Note: the PDK is modified. The flow below ran on ASAP7 with modified .lib files, in which the cells' delays, pin capacitances and power were randomly rescaled. The results are therefore not those of the original ASAP7. The other PDK files (.lef, .gds, wire RC) are unchanged.

[src/rtl/conv2_sched.sv]
// Sequencer for the shared 2-D convolution MAC datapath. It walks every valid
// output pixel, issues one kernel tap per cycle, and strobes each finished pixel.
module conv2_sched #(
  parameter int SIZE    = 100,
  parameter int SIZEKer = 3,
  localparam int CW = (SIZE > 1) ? $clog2(SIZE) : 1,
  localparam int KW = (SIZEKer > 1) ? $clog2(SIZEKer) : 1
) (
  input  logic          clock,
  input  logic          reset,
  input  logic          start,
  input  logic          abort,
  input  logic          stall,
  output logic          tap_valid,
  output logic [CW-1:0] img_row,
  output logic [CW-1:0] img_col,
  output logic [KW-1:0] ker_row,
  output logic [KW-1:0] ker_col,
  output logic          mac_clear,
  output logic          out_we,
  output logic [CW-1:0] out_row,
  output logic [CW-1:0] out_col,
  output logic          busy,
  output logic          done,
  output logic [1:0]    fsm_state
);

  // Handshake: start is sampled only in IDLE. While stall is high in ACCUM the
  // current tap is held and tap_valid stays low. abort beats everything else.
  typedef enum logic [1:0] {
    IDLE  = 2'd0,
    CLEAR = 2'd1,
    ACCUM = 2'd2,
    WRITE = 2'd3
  } state_t;

  localparam logic [KW-1:0] K_LAST = KW'(SIZEKer - 1);
  localparam logic [CW-1:0] O_LAST = CW'(SIZE - SIZEKer);

  state_t        state_q, state_d;
  logic [CW-1:0] row_q, row_d, col_q, col_d;
  logic [KW-1:0] kr_q, kr_d, kc_q, kc_d;
  logic          done_q, done_d;
  logic          busy_q, clear_q, we_q;

  always_comb begin
    state_d = state_q;
    row_d   = row_q;
    col_d   = col_q;
    kr_d    = kr_q;
    kc_d    = kc_q;
    done_d  = done_q;
    if (abort && state_q != IDLE) begin
      state_d = IDLE;
      row_d   = '0;
      col_d   = '0;
      kr_d    = '0;
      kc_d    = '0;
    end else begin
      case (state_q)
        IDLE: begin
          if (start && !abort) begin
            state_d = CLEAR;
            done_d  = 1'b0;
            row_d   = '0;
            col_d   = '0;
            kr_d    = '0;
            kc_d    = '0;
          end
        end
        CLEAR: begin
          state_d = ACCUM;
          kr_d    = '0;
          kc_d    = '0;
        end
        ACCUM: begin
          if (!stall) begin
            if (kc_q == K_LAST) begin
              kc_d = '0;
              // Last tap accepted: leave kr at 0 so the next CLEAR starts clean.
              if (kr_q == K_LAST) begin
                kr_d    = '0;
                state_d = WRITE;
              end else begin
                kr_d = kr_q + KW'(1);
              end
            end else begin
              kc_d = kc_q + KW'(1);
            end
          end
        end
        WRITE: begin
          state_d = CLEAR;
          if (col_q == O_LAST) begin
            col_d = '0;
            if (row_q == O_LAST) begin
              row_d   = '0;
              done_d  = 1'b1;
              state_d = IDLE;
            end else begin
              row_d = row_q + CW'(1);
            end
          end else begin
            col_d = col_q + CW'(1);
          end
        end
        default: state_d = IDLE;
      endcase
    end
  end

  // Strobes are registered from the next state so they line up with it.
  always_ff @(posedge clock or posedge reset) begin
    if (reset) begin
      state_q <= IDLE;
      row_q   <= '0;
      col_q   <= '0;
      kr_q    <= '0;
      kc_q    <= '0;
      done_q  <= 1'b0;
      busy_q  <= 1'b0;
      clear_q <= 1'b0;
      we_q    <= 1'b0;
    end else begin
      state_q <= state_d;
      row_q   <= row_d;
      col_q   <= col_d;
      kr_q    <= kr_d;
      kc_q    <= kc_d;
      done_q  <= done_d;
      busy_q  <= (state_d != IDLE);
      clear_q <= (state_d == CLEAR);
      we_q    <= (state_d == WRITE);
    end
  end

  assign tap_valid = (state_q == ACCUM) && !stall;
  assign img_row   = row_q + CW'(kr_q);
  assign img_col   = col_q + CW'(kc_q);
  assign ker_row   = kr_q;
  assign ker_col   = kc_q;
  assign out_row   = row_q;
  assign out_col   = col_q;
  assign mac_clear = clear_q;
  assign out_we    = we_q;
  assign busy      = busy_q;
  assign done      = done_q;
  assign fsm_state = state_q;

endmodule

[config.mk]
export PLATFORM = asap7
export DESIGN_NAME = conv2_sched
export DESIGN_NICKNAME = d
export VERILOG_FILES = /design/src/rtl/conv2_sched.sv
export SDC_FILE = /design/constraint.sdc
export NUM_CORES = 1
export LEC_CHECK = 0
export ABC_CLOCK_PERIOD_IN_PS = 200
export BC_NLDM_LIB_FILES = /design/modified/asap7sc7p5t_AO_RVT_FF_nldm_211120.lib /design/modified/asap7sc7p5t_INVBUF_RVT_FF_nldm_220122.lib /design/modified/asap7sc7p5t_OA_RVT_FF_nldm_211120.lib /design/modified/asap7sc7p5t_SIMPLE_RVT_FF_nldm_211120.lib /design/modified/asap7sc7p5t_SEQ_RVT_FF_nldm_220123.lib
export BUFFER_PORTS_ARGS = -buffer_cell BUFx2_ASAP7_75t_R
export CAP_MARGIN = 5
export CELL_PAD_IN_SITES_DETAIL_PLACEMENT = 0
export CELL_PAD_IN_SITES_GLOBAL_PLACEMENT = 2
export CORE_MARGIN = 0.5
export CORE_UTILIZATION = 35
export CORNER = BC
export DETAILED_ROUTE_END_ITERATION = 7
export GPL_TIMING_DRIVEN = 0
export PLACE_DENSITY = 0.79
export SETUP_SLACK_MARGIN = 40.0
export SYNTH_ARGS = -nofsm -noshare
export SYNTH_HDL_FRONTEND = slang
export SYNTH_SLANG_ARGS = --single-unit
[constraint.sdc]
# times in ps, capacitances in fF
create_clock -name clock -period 200 [get_ports clock]
set_input_delay 10 -clock clock [delete_from_list [all_inputs] [get_ports clock]]
set_output_delay 10 -clock clock [all_outputs]
set_load 2 [all_outputs]
[asap7_excerpts/config.mk]
# Excerpt of asap7/config.mk
# The design's config.mk overrides what is set with ?=.
export DONT_USE_CELLS          = *x1p*_ASAP7* *xp*_ASAP7*
export DONT_USE_CELLS          += SDF* ICG*
export MIN_ROUTING_LAYER       ?= M2
export MIN_CLK_ROUTING_LAYER   ?= M4
export MAX_ROUTING_LAYER       ?= M7
[asap7_excerpts/tech.lef]
# Excerpt of asap7/lef/asap7_tech_1x_201209.lef
LAYER M1
  TYPE ROUTING ;
  DIRECTION VERTICAL ;
  PITCH 0.036 ;
  WIDTH 0.018 ;
END M1
LAYER M2
  TYPE ROUTING ;
  DIRECTION HORIZONTAL ;
  WIDTH 0.018 ;
  PITCH 0.045 0.036 ;
END M2
LAYER M3
  TYPE ROUTING ;
  DIRECTION VERTICAL ;
  PITCH 0.036 ;
  WIDTH 0.018 ;
END M3
LAYER M4
  TYPE ROUTING ;
  DIRECTION HORIZONTAL ;
  PITCH 0.048 ;
  WIDTH 0.024 ;
END M4
LAYER M5
  TYPE ROUTING ;
  DIRECTION VERTICAL ;
  PITCH 0.048 ;
  WIDTH 0.024 ;
END M5
LAYER M6
  TYPE ROUTING ;
  DIRECTION HORIZONTAL ;
  PITCH 0.064 ;
  WIDTH 0.032 ;
END M6
LAYER M7
  TYPE ROUTING ;
  DIRECTION VERTICAL ;
  PITCH 0.064 ;
  WIDTH 0.032 ;
  TYPE ROUTING ;
  DIRECTION VERTICAL ;
END M7
# Excerpt of asap7/lef/asap7sc7p5t_28_R_1x_220121a.lef
SITE asap7sc7p5t
  CLASS CORE ;
  SIZE 0.054 BY 0.270 ;
END asap7sc7p5t
[asap7_excerpts/setRC.tcl]
# Excerpt of asap7/setRC.tcl
# kohm/um and fF/um, for estimates until the routed wires are extracted.
set_layer_rc -layer M2 -resistance 4.62311E-02 -capacitance 1.84542E-01
set_layer_rc -layer M3 -resistance 3.63251E-02 -capacitance 1.53955E-01
set_layer_rc -layer M4 -resistance 2.03083E-02 -capacitance 1.89434E-01
set_layer_rc -layer M5 -resistance 1.93005E-02 -capacitance 1.71593E-01
set_layer_rc -layer M6 -resistance 1.18619E-02 -capacitance 1.76146E-01
set_layer_rc -layer M7 -resistance 1.25311E-02 -capacitance 1.47030E-01
set_wire_rc -signal -resistance 3.23151E-02 -capacitance 1.73323E-01
set_wire_rc -clock -resistance 5.13971E-02 -capacitance 1.44549E-01
[asap7_excerpts/modified/cells.lib]
/* modified .lib: these are not the original PDK's values */
/* An excerpt, not the whole library; the values are the modified ones that the flow read. Cells:
   for some kinds of gate, the type with the most instances after synthesis of the first run. Some
   cells of the worst setup path after layout of the first run are included. Delay tables are given
   for some arcs of that path, cut to the rows and columns near its slews and loads. Where several
   tables fit an arc's edges, the slowest sets its delay; tables that set no delay on this path are
   left out. The other tables are samples, cut to their first index points. Units and nominal
   conditions, the same in each file, are given once. Other cells, attributes and tables are
   omitted. */
/* /design/modified/asap7sc7p5t_AO_RVT_FF_nldm_211120.lib (modified) */
library (asap7sc7p5t_AO_RVT_FF_nldm_211120) {
  delay_model : table_lookup;
  capacitive_load_unit (1,ff);
  leakage_power_unit : "1pW";
  time_unit : "1ps";
  voltage_unit : "1V";
  input_threshold_pct_fall : 50;
  input_threshold_pct_rise : 50;
  nom_voltage : 0.77;
  output_threshold_pct_fall : 50;
  output_threshold_pct_rise : 50;
  slew_lower_threshold_pct_fall : 10;
  slew_lower_threshold_pct_rise : 10;
  slew_upper_threshold_pct_fall : 90;
  slew_upper_threshold_pct_rise : 90;
  lu_table_template (delay_template_7x7_x1) {
    variable_1 : input_net_transition;
    variable_2 : total_output_net_capacitance;
  }
  cell (AO21x1_ASAP7_75t_R) {
    area : 0.08748;
    leakage_power () {
      value : 173.872;
    }
    pin (Y) {
      direction : output;
      function : "(A1 * A2) + (B)";
      timing () {
        related_pin : "A1";
        timing_sense : positive_unate;
        timing_type : combinational;
        cell_rise (delay_template_7x7_x1) {
          index_1 ("5, 10");
          index_2 ("0.72, 1.44");
          values ( \
            "11.198, 13.2638", \
            "11.9953, 14.0645" \
          );
        }
      }
    }
    pin (A1) {
      direction : input;
      capacitance : 0.669609;
    }
    pin (A2) {
      direction : input;
      capacitance : 0.684907;
    }
    pin (B) {
      direction : input;
      capacitance : 0.68522;
    }
  }
}
/* /design/modified/asap7sc7p5t_INVBUF_RVT_FF_nldm_220122.lib (modified) */
library (asap7sc7p5t_INVBUF_RVT_FF_nldm_211120) {
  lu_table_template (delay_template_7x7_x1) {
    variable_1 : input_net_transition;
    variable_2 : total_output_net_capacitance;
  }
  power_lut_template (power_template_7x7_x1) {
    variable_1 : input_transition_time;
    variable_2 : total_output_net_capacitance;
  }
  cell (BUFx3_ASAP7_75t_R) {
    area : 0.08748;
    pin (Y) {
      direction : output;
      function : "A";
      timing () {
        related_pin : "A";
        timing_sense : positive_unate;
        timing_type : combinational;
        cell_rise (delay_template_7x7_x1) {
          index_1 ("5, 10");
          index_2 ("1.44, 2.88, 5.76");
          values ( \
            "9.16329, 10.4839, 12.7731", \
            "10.371, 11.6743, 13.9549" \
          );
        }
      }
    }
    pin (A) {
      direction : input;
      capacitance : 0.686578;
    }
  }
  cell (BUFx6f_ASAP7_75t_R) {
    area : 0.1458;
    leakage_power () {
      value : 414.879;
    }
    pin (Y) {
      direction : output;
      function : "A";
    }
    pin (A) {
      direction : input;
      capacitance : 1.31983;
    }
  }
  cell (INVx1_ASAP7_75t_R) {
    area : 0.04374;
    leakage_power () {
      value : 48.272;
    }
    pin (Y) {
      direction : output;
      function : "!A";
      timing () {
        related_pin : "A";
        timing_sense : negative_unate;
        timing_type : combinational;
        cell_rise (delay_template_7x7_x1) {
          index_1 ("5, 10");
          index_2 ("0.72, 1.44");
          values ( \
            "4.27289, 5.8976", \
            "5.48885, 7.2811" \
          );
        }
      }
      internal_power () {
        related_pin : "A";
        rise_power (power_template_7x7_x1) {
          index_1 ("5, 10");
          index_2 ("0.72, 1.44");
          values ( \
            "0.159236, 0.163999", \
            "0.153317, 0.156183" \
          );
        }
      }
    }
    pin (A) {
      direction : input;
      capacitance : 0.629019;
    }
  }
}
/* /design/modified/asap7sc7p5t_OA_RVT_FF_nldm_211120.lib (modified) */
library (asap7sc7p5t_OA_RVT_FF_nldm_211120) {
  lu_table_template (delay_template_7x7_x1) {
    variable_1 : input_net_transition;
    variable_2 : total_output_net_capacitance;
  }
  power_lut_template (power_template_7x7_x1) {
    variable_1 : input_transition_time;
    variable_2 : total_output_net_capacitance;
  }
  cell (OAI21x1_ASAP7_75t_R) {
    area : 0.11664;
    leakage_power () {
      value : 210.622;
    }
    pin (Y) {
      direction : output;
      function : "(!A1 * !A2) + (!B)";
      timing () {
        related_pin : "A2";
        timing_sense : negative_unate;
        timing_type : combinational;
        cell_rise (delay_template_7x7_x1) {
          index_1 ("5, 10");
          index_2 ("0.72, 1.44");
          values ( \
            "4.26859, 5.32022", \
            "4.92629, 5.99284" \
          );
        }
      }
      internal_power () {
        related_pin : "B";
        when : "(!A1 * A2)";
        rise_power (power_template_7x7_x1) {
          index_1 ("5, 10, 20");
          index_2 ("0.72, 1.44");
          values ( \
            "0.412465, 0.42044", \
            "0.402909, 0.407722", \
            "0.403023, 0.406676" \
          );
        }
      }
    }
    pin (A1) {
      direction : input;
      capacitance : 1.40031;
    }
    pin (A2) {
      direction : input;
      capacitance : 1.21918;
    }
    pin (B) {
      direction : input;
      capacitance : 1.55815;
    }
  }
}
/* /design/modified/asap7sc7p5t_SIMPLE_RVT_FF_nldm_211120.lib (modified) */
library (asap7sc7p5t_SIMPLE_RVT_FF_nldm_250407) {
  lu_table_template (delay_template_7x7) {
    variable_1 : input_net_transition;
    variable_2 : total_output_net_capacitance;
  }
  cell (AND2x2_ASAP7_75t_R) {
    area : 0.08748;
    cell_leakage_power : 212.938;
    leakage_power () {
      value : 212.938;
    }
    pin (Y) {
      direction : output;
      function : "(A * B)";
      timing () {
        related_pin : "B";
        timing_sense : positive_unate;
        timing_type : combinational;
        cell_rise (delay_template_7x7) {
          index_1 ("5, 10");
          index_2 ("1.44, 2.88");
          values ( \
            "11.4966, 13.4806", \
            "12.6458, 14.6212" \
          );
        }
      }
    }
    pin (A) {
      direction : input;
      capacitance : 0.469387;
    }
    pin (B) {
      direction : input;
      capacitance : 0.478919;
    }
  }
  cell (FAx1_ASAP7_75t_R) {
    area : 0.20412;
    cell_leakage_power : 221.054;
    leakage_power () {
      value : 221.054;
    }
    pin (CON) {
      direction : output;
      function : "(!A * !B) + (!A * !CI) + (!B * !CI)";
      timing () {
        related_pin : "A";
        timing_sense : negative_unate;
        timing_type : combinational;
        when : "(!B * CI)";
        cell_fall (delay_template_7x7) {
          index_1 ("5, 10, 20, 40");
          index_2 ("1.44, 2.88");
          values ( \
            "8.13265, 11.4936", \
            "8.76392, 12.1315", \
            "9.92045, 13.2911", \
            "11.7096, 15.4147" \
          );
        }
      }
    }
    pin (SN) {
      direction : output;
      function : "(A * B * !CI) + (A * !B * CI) + (!A * B * CI) + (!A * !B * !CI)";
    }
    pin (A) {
      direction : input;
      capacitance : 2.18631;
    }
    pin (B) {
      direction : input;
      capacitance : 2.39892;
    }
    pin (CI) {
      direction : input;
      capacitance : 1.76688;
    }
  }
  cell (NAND2x1_ASAP7_75t_R) {
    area : 0.08748;
    cell_leakage_power : 179.636;
    leakage_power () {
      value : 179.636;
    }
    pin (Y) {
      direction : output;
      function : "(!A) + (!B)";
      timing () {
        related_pin : "A";
        timing_sense : negative_unate;
        timing_type : combinational;
        cell_rise (delay_template_7x7) {
          index_1 ("5, 10");
          index_2 ("0.72, 1.44, 2.88");
          values ( \
            "7.28964, 9.17177, 12.8303", \
            "8.83034, 10.7237, 14.4072" \
          );
        }
      }
    }
    pin (A) {
      direction : input;
      capacitance : 1.01424;
    }
    pin (B) {
      direction : input;
      capacitance : 1.01572;
    }
  }
  cell (NOR2x1_ASAP7_75t_R) {
    area : 0.08748;
    cell_leakage_power : 74.7728;
    leakage_power () {
      value : 74.7728;
    }
    pin (Y) {
      direction : output;
      function : "(!A * !B)";
    }
    pin (A) {
      direction : input;
      capacitance : 0.871552;
    }
    pin (B) {
      direction : input;
      capacitance : 0.883352;
    }
  }
  cell (NOR2x2_ASAP7_75t_R) {
    area : 0.1458;
    pin (Y) {
      direction : output;
      function : "(!A * !B)";
      timing () {
        related_pin : "A";
        timing_sense : negative_unate;
        timing_type : combinational;
        cell_rise (delay_template_7x7) {
          index_1 ("5, 10");
          index_2 ("1.44, 2.88");
          values ( \
            "4.71249, 6.04295", \
            "5.54173, 6.91849" \
          );
        }
      }
    }
    pin (A) {
      direction : input;
      capacitance : 1.68665;
    }
    pin (B) {
      direction : input;
      capacitance : 1.78126;
    }
  }
  cell (OR3x1_ASAP7_75t_R) {
    area : 0.08748;
    cell_leakage_power : 129.596;
    leakage_power () {
      value : 129.596;
    }
    pin (Y) {
      direction : output;
      function : "(A) + (B) + (C)";
      timing () {
        related_pin : "B";
        timing_sense : positive_unate;
        timing_type : combinational;
        cell_fall (delay_template_7x7) {
          index_1 ("10, 20, 40");
          index_2 ("0.72, 1.44");
          values ( \
            "12.3676, 13.9279", \
            "13.7096, 15.2686", \
            "15.8524, 17.4627" \
          );
        }
      }
    }
    pin (A) {
      direction : input;
      capacitance : 0.522956;
    }
    pin (B) {
      direction : input;
      capacitance : 0.49055;
    }
    pin (C) {
      direction : input;
      capacitance : 0.517014;
    }
  }
  cell (TIEHIx1_ASAP7_75t_R) {
    area : 0.04374;
    cell_leakage_power : 1.1416;
    leakage_power () {
      value : 1.1416;
    }
    pin (H) {
      direction : output;
      function : "1";
    }
  }
  cell (XNOR2x2_ASAP7_75t_R) {
    area : 0.16038;
    cell_leakage_power : 277.857;
    leakage_power () {
      value : 277.857;
    }
    pin (Y) {
      direction : output;
      function : "(A * B) + (!A * !B)";
      timing () {
        related_pin : "A";
        timing_sense : non_unate;
        timing_type : combinational;
        cell_rise (delay_template_7x7) {
          index_1 ("5, 10, 20");
          index_2 ("1.44, 2.88, 5.76");
          values ( \
            "14.9294, 16.5619, 19.4929", \
            "15.7613, 17.3977, 20.3257", \
            "17.2173, 18.8516, 21.7872" \
          );
        }
      }
    }
    pin (A) {
      direction : input;
      capacitance : 1.0606;
    }
    pin (B) {
      direction : input;
      capacitance : 0.994053;
    }
  }
}
/* /design/modified/asap7sc7p5t_SEQ_RVT_FF_nldm_220123.lib (modified) */
library (asap7sc7p5t_SEQ_RVT_FF_nldm_220123) {
  lu_table_template (delay_template_7x7) {
    variable_1 : input_net_transition;
    variable_2 : total_output_net_capacitance;
  }
  power_lut_template (passive_power_template_7x1) {
    variable_1 : input_transition_time;
  }
  cell (DFFASRHQNx1_ASAP7_75t_R) {
    area : 0.37908;
    leakage_power () {
      value : 268.846;
    }
    pin (QN) {
      direction : output;
      function : "IQN";
      timing () {
        related_pin : "CLK";
        timing_sense : non_unate;
        timing_type : rising_edge;
        cell_fall (delay_template_7x7) {
          index_1 ("20, 40");
          index_2 ("1.44, 2.88, 5.76");
          values ( \
            "42.5352, 48.5441, 57.6935", \
            "46.4747, 52.4749, 61.6316" \
          );
        }
      }
    }
    pin (CLK) {
      direction : input;
      capacitance : 0.417616;
      internal_power () {
        when : "(!D * !RESETN * !SETN * !QN)";
        rise_power (passive_power_template_7x1) {
          index_1 ("5, 10");
          values ( \
            "0.38133, 0.375812" \
          );
        }
      }
    }
    pin (D) {
      direction : input;
      capacitance : 0.517446;
    }
    pin (RESETN) {
      direction : input;
      capacitance : 0.666414;
    }
    pin (SETN) {
      direction : input;
      capacitance : 0.966502;
    }
    ff (IQN,IQNN) {
      clear : "!SETN";
      clocked_on : "CLK";
      next_state : "!D";
      preset : "!RESETN";
    }
  }
}
(results with the modified .lib)
---- After elaboration in Yosys (flattened, before gate mapping) ----
Index checks and enable logic that the tools add are counted.
word-level totals
  register bits ........................... 24
  word-level logic and storage cells ...... 78
  input bits .............................. 5
  output and inout port bits .............. 39
cells by class
  reduce and logical (&&, ||, !) cells .... 16
  equality and inequality tests ........... 16
  add/sub/neg operators ................... 6
  bitwise operators ....................... 1
  mux-type cells .......................... 30
operator list
  kind                                            number
  2-to-1 mux 7 bit                                6
  one-hot mux 7 bit (2 select lines)              2
  2-to-1 mux 2 bit                                13
  adder 7 x 1 -> 7 bit (second input constant)    2
  adder 7 x 2 -> 7 bit                            2
  == test 7 bit (second input constant)           2
  inequality test 3 bit (second input constant)   4
  one-hot mux 2 bit (3 select lines)              2
  == test 2 bit (second input constant)           5
  one-hot mux 2 bit (4 select lines)              1
  inequality test 2 bit (second input constant)   3
  AND reduction 3 bit                             2
  nonzero test 2 bit                              3
  2-to-1 mux 1 bit                                5
  AND reduction 5 bit                             1
  adder 2 x 1 -> 2 bit (second input constant)    2
  == test 2 x 1 -> 1 bit (second input constant)  2
  AND reduction 4 bit                             1
  nonzero test 4 bit                              1
  logical AND 1 bit                               3
  nonzero test 3 bit                              1
  zero test 1 bit                                 2
  zero test 2 bit                                 1
  one-hot mux 1 bit (2 select lines)              1
  2 further kinds                                 2

---- Depth between registers and ports, before layout ----
Gate-level depths: netlist of the first run.
  word-level depth ........................ 7
  depth in mapped cells ................... 7
  mapped depth without buffers ............ 5

---- Least setup slack after synthesis of the first run ----
Ideal clock, no wire load.
  path kind ............................... reg2reg
  start ................................... reg col_q[0], in the netlist out_col[0]
  end ..................................... reg row_q[1], in the netlist out_row[1]
  cell stages (with the launch flop) ...... 7
  period minus slack after synthesis ...... 149.2 ps
  required time ........................... 186.1 ps
  library setup time ...................... 13.9 ps
  path slack .............................. 50.8 ps
  buffers on the path ..................... 1
  data arrival time ....................... 135.3 ps
  cell sequence ........................... DFFASRHQNx1 OR2x2 OR5x1 OA211x2 BUFx6f NOR2x2 AO22x2
on the way
  word-level cells in the longest chain between the ends .. 3
ends and longest elaborated chain
  element                                 RTL line  RTL
  from (decl)                             41        logic [CW-1:0] row_q, row_d, col_q, col_d;
  from (signal assigned)                  127       col_q <= col_d;
  == test 7 bit                           94        if (col_q == O_LAST) begin
  inequality test 3 bit (no source line)  n/a
  AND reduction 3 bit (no source line)    n/a
  to (signal assigned)                    126       row_q <= row_d;
  to (decl)                               41
No other way between the ends.
A chain may end at the register's enable or synchronous reset.

---- Worst setup path after layout of the first run ----
  start ................................... reg row_q[0], in the netlist out_row[0]
  end ..................................... out img_row[5]
on the way
  word-level cells in the longest chain between the ends .. 1
ends and longest elaborated chain
  element               RTL line  RTL
  adder 7 x 2 -> 7 bit  138       assign img_row = row_q + CW'(kr_q);
  to (decl)             15        output logic [CW-1:0] img_row,
No other way between the ends.

---- The excerpt's cells in the synthesized netlist of the first run ----
instances and area
  cell                           number  area (um^2)
  INVx1                          30      1.312
  DFFASRHQNx1                    24      9.098
  AO21x1                         14      1.225
  OR3x1                          14      1.225
  OAI21x1                        11      1.283
  NOR2x1                         9       0.787
  AND2x2                         8       0.700
  XNOR2x2                        7       1.123
  NAND2x1                        6       0.525
  FAx1                           2       0.408
  BUFx6f                         2       0.292
  BUFx3                          2       0.175
  NOR2x2                         1       0.146
  TIEHIx1                        1       0.044
  types not in the excerpt (16)  53      5.817
  all cells                      184     24.159

---- Worst setup path after layout of the first run, arc by arc ----
Loads are pin plus wire capacitance. Wire resistance can move a delay away from a plain table lookup.
start of the path
  path kind ............................... reg2out
  launch clock arrival .................... 27.2 ps
arc by arc
  cell         pins       transitions   input wire delay (ps)  input transition (ps)  fanout  load capacitance (fF)  arc delay (ps)  arrival at the output (ps)
  DFFASRHQNx1  CLK -> QN  rise -> fall  0.0                    23.2                   2       1.48                   43.3            70.5
  BUFx3        A -> Y     fall -> fall  0.1                    18.3                   2       3.17                   14.2            84.9
  NOR2x2       A -> Y     fall -> rise  0.6                    7.5                    1       2.22                   5.8             91.3
  FAx1         A -> CON   rise -> fall  0.1                    10.1                   2       2.03                   10.0            101.4
  OR3x1        B -> Y     fall -> fall  0.5                    17.9                   2       1.41                   14.9            116.8
  BUFx3        A -> Y     fall -> fall  0.1                    7.8                    3       3.44                   11.9            128.8
  OAI21x1      A2 -> Y    fall -> rise  0.2                    7.4                    1       0.58                   4.4             133.4
  AND2x2       B -> Y     rise -> rise  0.0                    8.5                    1       0.72                   11.3            144.7
  BUFx3        A -> Y     rise -> rise  0.1                    4.9                    1       2.17                   9.7             154.5
end of the path
  data arrival time ....................... 154.7 ps
  required time ........................... 190.0 ps
  path slack .............................. 35.3 ps

(results with the modified .lib)
==> results by stage, run 1 <==
Place:
- Buffers placed on the I/O ports in this run total 43.
- Detailed placement finished with a half-perimeter wire length of 361 um.
- Routability-driven placement finished with a final weighted congestion of 0.536.
- In this run the cell area measured after placement is 30.0 um2.

Power:
- The internal power of the cells totals 0.299 mW.
- IR analysis of the VDD net gives a maximum drop of 3300 uV.
- For this design the total switching power over the nets is 0.205 mW.
- In this run the power density over the cells is 15700 nW/um2.
- Power comes to 0.503 mW.
- Of the total power, combinational logic draws 0.522.
- The share of total power dissipated in the clock network is 0.152.
- Of the total power, registers draw 0.326.
- The static power due to leakage is 33.2 nW.
- Of the total power, the share spent switching nets is 0.407.

Worst setup path:
- Among cell families on the critical path, the largest total delay comes from flip-flops.
- Traced cell by cell, the critical path runs through BUFx3 -> NOR2x2 -> FAx1 -> OR3x1 -> BUFx3 -> OAI21x1 -> AND2x2 -> BUFx3.
- On the worst path, the slowest cell contributes a delay of 43 ps.
- In this run the worst setup path begins at out_row[0].
- The maximum net fanout on the critical path is 3.
- The endpoint of the most critical register-to-register path is out_row[1].
- The cell that appears most often on the critical path is BUFx3_ASAP7_75t_R.
- The number of buffers and inverters on the critical path is 3.
- The end point of the critical path is img_row[5].
- Counting buffers and inverters, the worst setup path is 8 cells deep.
- The category of the most critical setup path is reg -> out.
- Among all stages on the critical path, the largest delay is contributed by DFFASRHQNx1_ASAP7_75t_R.
- Measured in cells, the most critical reg-to-reg path has a length of 6.
- The worst register-to-register path has a setup slack of 48 ps.
- At the worst endpoint, the required time is 190 ps.
- The endpoint kind of the worst setup timing path is a primary output.
- STA classifies the critical path startpoint as a flip-flop.
- The data arrival time of the critical path is 155 ps.
- The worst register-to-register path begins at out_col[0].

Timing:
- The time the final worst path needs with I/O delays and setup is 165 ps.
- The max-slew violation count was 0.
- Clock skew on the completed layout was measured at 2.93 ps.
- The tightest slew margin relative to the limit is 0.648.
- The final number of hold-violating endpoints was 0.
- For the pin with the worst max-slew slack, the measured transition is 113 ps.
- The maximum clock frequency is 6070 MHz.
- Setup total negative slack on the finished layout was measured at 0 ps.
- Setup violations remaining at the end of the flow were counted as 0.
- The post-route fraction of the period consumed by the critical path is 0.824.
- Setup repair after global routing could not meet its margin everywhere.

Cells and area:
- The net total in the final layout is 279.
- The finished cells cover 32.2 um2.
- The number of antenna diodes in the final layout is 0.
- Fill cells in the final layout number 416.
- The area growth from synthesis to layout is 33.1%.
- Of the cells placed in the final design, the portion with a size suffix greater than 1 is 0.472.

Synthesis:
- The count of distinct cell types in the synthesized netlist is 30.
- The instance count of the mapped netlist is 184.
- The cell area that synthesis handed to floorplanning was 24.2 um2.
- The mean instance size in the synthesized netlist is 0.131 um2.
- In the post-synthesis netlist, the biggest area contributors are DFFASRHQNx1_ASAP7_75t_R (38%), INVx1_ASAP7_75t_R (5.4%), OAI21x1_ASAP7_75t_R (5.3%).
- For this run, the number of Yosys warnings is 1.
- The dominant synthesized flop cell is DFFASRHQNx1_ASAP7_75t_R.
- The post-synthesis register bit count is 24.
- The most common cell in the synthesized netlist is INVx1_ASAP7_75t_R.
- In the synthesized netlist the async set-or-reset flop fraction comes to 1.00.
- By count the netlist is led by INVx1_ASAP7_75t_R (30), DFFASRHQNx1_ASAP7_75t_R (24), AO21x1_ASAP7_75t_R (14), OR3x1_ASAP7_75t_R (14), OAI21x1_ASAP7_75t_R (11).
- The top-area cell type share of the netlist area is 0.377.
- The synthesized design spends more area on one cell type than any other, namely DFFASRHQNx1_ASAP7_75t_R.
- The sequential-to-total area share from yosys stat is 0.377.

Global route:
- The via count of the first global-routing pass is 1785.
- The global-route usage over all layers is 0.0718.
- The first global-routing pass estimated 809 um of wire.
- Global routing finished with a remaining overflow of 0.
- Entering global routing, the biggest net connects 25 pins.

Floorplan:
- The initial cell density of the core is 0.361.
- The floorplan has 30 rows.
- The die footprint is 86.6 um2.
- The die is 9.31 um tall.
- The core region area is 66.9 um2.
- The floorplan die width is 9.31 um.
- The I/O pin count is 44.

Drt:
- The residual DRC count is 0.
- The final layout contains routed wiring with a total length of 484 um.
- In this run the remaining antenna-violating nets after routing total 0.
- In the final routing, the length of wire on M2 measures 205 um.
- Summed over all nets, wire length on M3 after detailed routing comes to 228 um.
- The number of DRC markers after the initial detailed-route iteration is 39.
- The detailed-route vias per instance is 5.77.
- After detailed routing, the M4 layer carries 32 um of wire.
- The first detailed-routing pass ran for 4 iterations.
- The routed layout has 1909 vias.
- Dividing the detail-routed wire length by the instance count gives 1.46 um.
- The highest metal layer with signal wires is M5.

Job:
- The max-cap check violation count is 0.

Clock tree:
- The maximum buffer depth of the clock tree is 2.
- The CTS root buffer is BUFx2_ASAP7_75t_R.
- The clock-pin slew of the registers on the worst-case setup and hold paths is 23 ps.
- The clock net in this run drives a total of 24 sinks.
- The clock tree from TritonCTS is done.
- The number of buffers inserted during clock tree synthesis is 3.
- The clock reaches the later pin of the worst-skew pair after 28 ps.
- CTS built an H-tree with a depth of 1.

Hold path:
- The path class of the lowest-slack min-delay path is in -> reg.
- The worst min-delay path startpoint is start.

Status:
- The flow ran to the end, and the final reports show no timing, DRC or antenna violations.
==> placed cells by master (no fill, tap or decap) <==
| cell | instances |
|---|---|
| BUFx2_ASAP7_75t_R | 44 |
| INVx1_ASAP7_75t_R | 27 |
| DFFASRHQNx1_ASAP7_75t_R | 24 |
| TIEHIx1_ASAP7_75t_R | 24 |
| BUFx3_ASAP7_75t_R | 22 |
| OR3x1_ASAP7_75t_R | 14 |
| AO21x1_ASAP7_75t_R | 14 |
| OAI21x1_ASAP7_75t_R | 11 |
| OA21x2_ASAP7_75t_R | 8 |
| INVx2_ASAP7_75t_R | 7 |
| NOR2x1_ASAP7_75t_R | 7 |
| AND2x2_ASAP7_75t_R | 7 |
| XNOR2x2_ASAP7_75t_R | 7 |
| OR2x2_ASAP7_75t_R | 6 |
| NAND2x1_ASAP7_75t_R | 6 |
| OA211x2_ASAP7_75t_R | 6 |
| AND3x1_ASAP7_75t_R | 6 |
| AO22x2_ASAP7_75t_R | 5 |
| XOR2x2_ASAP7_75t_R | 5 |
| OR4x1_ASAP7_75t_R | 3 |
| BUFx6f_ASAP7_75t_R | 3 |
| NOR2x2_ASAP7_75t_R | 3 |
| MAJx2_ASAP7_75t_R | 2 |
| FAx1_ASAP7_75t_R | 2 |
| OR5x1_ASAP7_75t_R | 1 |
| AND4x1_ASAP7_75t_R | 1 |
| AO32x1_ASAP7_75t_R | 1 |
| NOR3x1_ASAP7_75t_R | 1 |
| AO221x2_ASAP7_75t_R | 1 |
| AND5x1_ASAP7_75t_R | 1 |
| AND2x4_ASAP7_75t_R | 1 |
| INVx3_ASAP7_75t_R | 1 |
==> layer usage <==
metal,track usage,vias up
M7,0,-
M6,0,0
M5,0.0250,0
M4,0.0207,22
M3,0.140,94
M2,0.166,1039
M1,-,754
==> how the worst min path moves through the flow <==
stage / to / cells past startpoint / slack [ps]
floorplan: fsm_state[0] / 1 / 12
global placement: fsm_state[0] / 2 / 25
detailed placement: fsm_state[0] / 2 / 25
CTS: fsm_state[0] / 3 / 1
global route: fsm_state[0] / 3 / 1
finish: fsm_state[0] / 3 / 2
==> registers in the layout, indices dropped and copies added, names as in the netlist <==
name and cells:
busy 1, done 1, fsm_state 2, ker_col 2, ker_row 2, mac_clear 1
out_col 7, out_row 7, out_we 1
==> worst reg2reg max path, stage by stage (launching register included) <==
cell and delay, ps:
DFFASRHQNx1_ASAP7_75t_R 50, OR2x2_ASAP7_75t_R 12, OR5x1_ASAP7_75t_R 23, OA211x2_ASAP7_75t_R 18, BUFx6f_ASAP7_75t_R 14, NOR2x2_ASAP7_75t_R 9, AO22x2_ASAP7_75t_R 16
==> power by group through the flow <==
| stage | combinational, mW | sequential [mW] | clock [mW] |
|---|---|---|---|
| floorplan | 0.187 | 0.170 | 0 |
| global placement | 0.237 | 0.172 | 0 |
| detailed placement | 0.236 | 0.172 | 0 |
| CTS | 0.259 | 0.163 | 0.0784 |
| global route | 0.276 | 0.165 | 0.0830 |
| finish | 0.263 | 0.164 | 0.0766 |
==> metrics by stage <==
step,hold WS (ps),util,setup slack [ps],instances
after CTS,1.29,0.475,35.0,329
final,1.74,0.481,35.3,331
after floorplan,11.8,-,50.8,207
after global routing,1.02,0.481,28.7,331
after detailed placement,25.1,0.449,40.7,310
after global placement,25.4,0.449,41.3,310
==> area by class of cell <==
| cell class | instances | area (um2) | area share |
|---|---|---|---|
| Buffer | 6 | 0.642 | 0.0199 |
| Inverter | 34 | 1.59 | 0.0494 |
| Clock inverter | 1 | 0.0729 | 0.00227 |
| Multi-Input combinational cell | 119 | 13.0 | 0.405 |
| Timing Repair Buffer | 60 | 4.71 | 0.146 |
| Tap cell | 60 | 1.75 | 0.0544 |
| Tie cell | 24 | 1.05 | 0.0326 |
| Sequential cell | 24 | 9.10 | 0.283 |
| Clock buffer | 3 | 0.219 | 0.00680 |
==> what timing repair did <==
action                                 CTS  global route
setup buffers                           12             2
setup endpoints to repair               15             5
resized for setup                        9             6
endpoints found under the hold margin    5             0
pin swaps                                4             3
hold buffers                             3             0
==> kinds of logic after synthesis <==
family,synth area share
and+or+nand+nor,0.217
AOI/OAI and AO/OA,0.208
buffers and inverters,0.0893
DFF,0.377
xor gates and xnor gates,0.0797
adders and majority gates,0.0278
other,0.00181
Power figures use the tool's default switching activity.
==> run 2: changes to the inputs <==
ABC_CLOCK_PERIOD_IN_PS = 148   (was 200)
CORE_UTILIZATION = 31   (was 35)
PLACE_DENSITY = 0.74   (was 0.79)
clock period = 148 ps   (was 200 ps; I/O delays follow)
(results with the modified .lib)
==> run 2 against run 1 <==
  * The flow now finishes with violations (setup timing)
  * Non-clock buffer count up 45
  * Clock power up 20%
  * First-iteration DRC count decreased by 46%
  * Global-route usage down 0.39 points
  * Cell count grew 15%
  * Critical path depth fell by 1
  * Hold slack lost 0.44 ps
  * Die area is 11% higher
  * Sequential share of layout area is 4.9 points lower
  * Worst setup slack lost 51 ps
  * Total power grew 76%
  * Critical path type unchanged
==> results by stage, run 2 (synthesis results as in run 1) <==
Cells and area:
- In the layout the commonest cells are BUFx3_ASAP7_75t_R (62), BUFx6f_ASAP7_75t_R (28), DFFASRHQNx1_ASAP7_75t_R (24), TIEHIx1_ASAP7_75t_R (24), BUFx2_ASAP7_75t_R (23).
- The multi-input gate area in the final layout is 13.5 um2 (+3.4%).
- The area growth from synthesis to final layout is 60.9%.
- The cell area after layout was 38.9 um2 (+21%).
- The fill cell total of the finished layout is 441 (+6.0%).
- The net total in the final layout came to 324 (+16%).
- The number of antenna diodes is 0 (unchanged).
- The fraction of final layout cells sized beyond drive strength 1 was 0.597 (+0.125).
- The non-filler instance count after layout came to 379 (+15%).
- The library cell used most frequently in the layout, excluding fill and tap cells, is BUFx3_ASAP7_75t_R.
- The footprint of the flip-flops and latches is 9.10 um2 (unchanged).

Clock tree:
- The deepest level of the CTS H-tree came to 1 (unchanged).
- The clock tree from TritonCTS is done.
- The clock-pin slew of the registers on the worst-case setup and hold paths is 21 ps (-3 ps).
- The number of buffers inserted during clock tree synthesis is 3 (unchanged).
- The clock latency at the later pin of the worst-skew pair is 27 ps (about the same).
- The maximum buffer depth of the clock tree is 2 (unchanged).
- The number of clock sinks seen by CTS came to 24 (unchanged).
- Clock tree synthesis selected as its root buffer the cell BUFx2_ASAP7_75t_R.

Timing:
- The final setup slack of the worst path came to -15.6 ps (-50.9 ps).
- The worst path in the final design needs a cycle of 164 ps, including I/O delays and setup.
- Based on the critical path, the design can be clocked at up to 6110 MHz.
- Setup repair after global routing could not meet its margin everywhere.
- The max-slew violation count is 0 (unchanged).
- The final number of setup-violating endpoints is 15 (+15).
- The post-route fraction of the period consumed by the critical path is 1.11.
- The sum of negative setup slack is -95.5 ps (-95.5 ps).
- The actual slew at the worst max-slew pin is 109 ps (-3.26 ps).
- The clock skew is 2.40 ps (-0.535 ps).
- The final number of hold-violating endpoints was 0 (unchanged).
- The tightest slew margin relative to the limit came to 0.658 (+0.0102).

Drt:
- The aggregate routed wire length was 526 um (+8.7%).
- The amount of wire on M4 after detailed routing is 32 um (unchanged).
- The post-route M2 wirelength is 216 um (+5.4%).
- The detailed-route vias per instance is 5.52 (-4.2%).
- The total length of routed M3 wires is 261 um (+14%).
- The detail-routed net length per standard cell was 1.39 um (-5.1%).
- The number of DRC markers after the initial detailed-route iteration came to 21 (-46%).
- The residual DRC count is 0 (unchanged).
- The antenna violation net count after detailed routing is 0 (unchanged).
- The first-pass iteration count of the detailed router is 2 (-2).
- The total vias in the final route was 2093 (+9.6%).

Power:
- The net switching share of the total power is 0.358 (-0.0490).
- The peak ir drop on the vdd network came to 5250 uV (+59%).
- The overall power consumption came to 0.884 mW (+76%).
- The internal power is 0.568 mW (+90%).
- The clock group share of total power is 0.104 (-0.048).
- The power dissipated by switching net loads came to 0.316 mW (+54%).
- The static power due to leakage came to 49.2 nW (+48%).
- The combinational power share came to 0.643 (+0.121).
- The power density normalized to cell area was 22700 nW/um2 (+45%).
- The share of power burned in registers came to 0.253 (-0.073).

Global route:
- The global-route wire length before repair is 855 um (+5.7%).
- The global-route usage over all layers is 0.0680 (-0.00388).
- The largest net degree at the start of global routing came to 25 (unchanged).
- The total congestion overflow after global routing is 0 (unchanged).
- The via count of the first global-routing pass came to 1914 (+7.2%).

Worst setup path:
- The worst setup path is launched from a flip-flop.
- The category of the most critical setup path is reg -> out.
- The maximum net fanout on the critical path is 2 (-1).
- The data required time of the worst path is 141 ps (-49 ps).
- The endpoint kind of the worst setup timing path is a primary output.
- The data arrival time of the critical path came to 156 ps (+2 ps).

Floorplan:
- The die footprint was 96.6 um2 (+11%).
- The overall die height is 9.83 um (+5.6%).
- The floorplan die width is 9.83 um (+5.6%).
- The I/O pin count is 44 (unchanged).
- The core region area is 75.6 um2 (+13%).
- The initial cell density of the core is 0.320 (-0.0414).
- The number of cell rows is 32 (+6.7%).

Place:
- The final weighted congestion of routability-driven global placement is 0.526 (-1.8%).
- The number of buffer cells added on primary ports is 43 (unchanged).
- The HPWL after detailed placement is 369 um (+2.3%).
- The number of placed instances with taps included is 314 (+1.3%).
- The total placed instance area is 30.7 um2 (+2.3%).

Status:
- The flow ran to the end, but the final reports show violations.
- The final reports fail on setup timing.

Hold path:
- The path class of the lowest-slack min-delay path is in -> async.

Job:
- The max-cap check violation count is 0 (unchanged).
## run 2: cell types whose count changed in the layout (fill, tap and decap cells not counted), moves of 2 or more
cell	delta
INVx2_ASAP7_75t_R	+6
BUFx3_ASAP7_75t_R	+40
AND2x2_ASAP7_75t_R	-4
BUFx6f_ASAP7_75t_R	+25
INVx4_ASAP7_75t_R	+4
INVx3_ASAP7_75t_R	+2
BUFx2_ASAP7_75t_R	-21
AND2x4_ASAP7_75t_R	+4
INVx1_ASAP7_75t_R	-13
## run 2: repair_timing
action / 4_1_cts / 5_1_grt
setup buffers: 38 / 20
hold buffers: 4 / 0
endpoints found under the setup margin: 56 / 56
gates resized for setup: 56 / 30
pin swaps: 15 / 19
endpoints found under the hold margin: 7 / 0
## run 2: final timing paths
kind / from / endpoint / slack, ps / cells after the start
setup reg to reg: out_col[0] / out_row[1] / -6 / 7
hold reg to reg: done / done / 34 / 1
max in group asynchronous: reset / ker_col[0] / 129 / 2
setup / recovery: out_row[0] / img_row[6] / -16 / 7
hold / removal: reset / out_col[3] / 1 / 2
min in group clock: start / busy / 3 / 4
## run 2: critical path: stages (launching register included)
cell,delay [ps]
DFFASRHQNx1_ASAP7_75t_R,43
BUFx3_ASAP7_75t_R,14
NOR2x2_ASAP7_75t_R,5
FAx1_ASAP7_75t_R,10
OR3x2_ASAP7_75t_R,16
OR3x1_ASAP7_75t_R,14
XNOR2x2_ASAP7_75t_R,15
BUFx3_ASAP7_75t_R,10
## run 2: cell type report
| cell class | instances | share of cell area |
|---|---|---|
| multi-input cells | 119 | 0.347 |
| clock buffers | 3 | 0.00563 |
| well taps | 64 | 0.0480 |
| inverters | 34 | 0.0499 |
| plain buffers | 6 | 0.0195 |
| repair buffers | 105 | 0.269 |
| tie cells | 24 | 0.0270 |
| flip-flops and latches | 24 | 0.234 |
## run 2: stage by stage
step	hold slack [ps]	worst slack, ps	util
after floorplan	9.23	0.916	-
after global placement	22.9	-9.51	0.407
after detailed placement	22.5	-9.82	0.407
after CTS	2.08	-15.6	0.477
after global routing	1.54	-20.5	0.514
final	1.30	-15.6	0.514
## run 2: power by group through the flow
stage	sequential, mW	combinational (mW)	clock (mW)
detailed placement	0.234	0.325	0
floorplan	0.232	0.256	0
global route	0.225	0.591	0.102
global placement	0.234	0.326	0
finish	0.223	0.568	0.0923
CTS	0.224	0.485	0.0948
## run 2: metal layers
| metal | vias up | track usage | share of wire |
|---|---|---|---|
| M7 | - | 0 | 0 |
| M6 | 0 | 0 | 0 |
| M5 | 0 | 0.0234 | 0.032 |
| M4 | 24 | 0.0163 | 0.061 |
| M3 | 92 | 0.135 | 0.50 |
| M2 | 1134 | 0.158 | 0.41 |
| M1 | 843 | - | - |
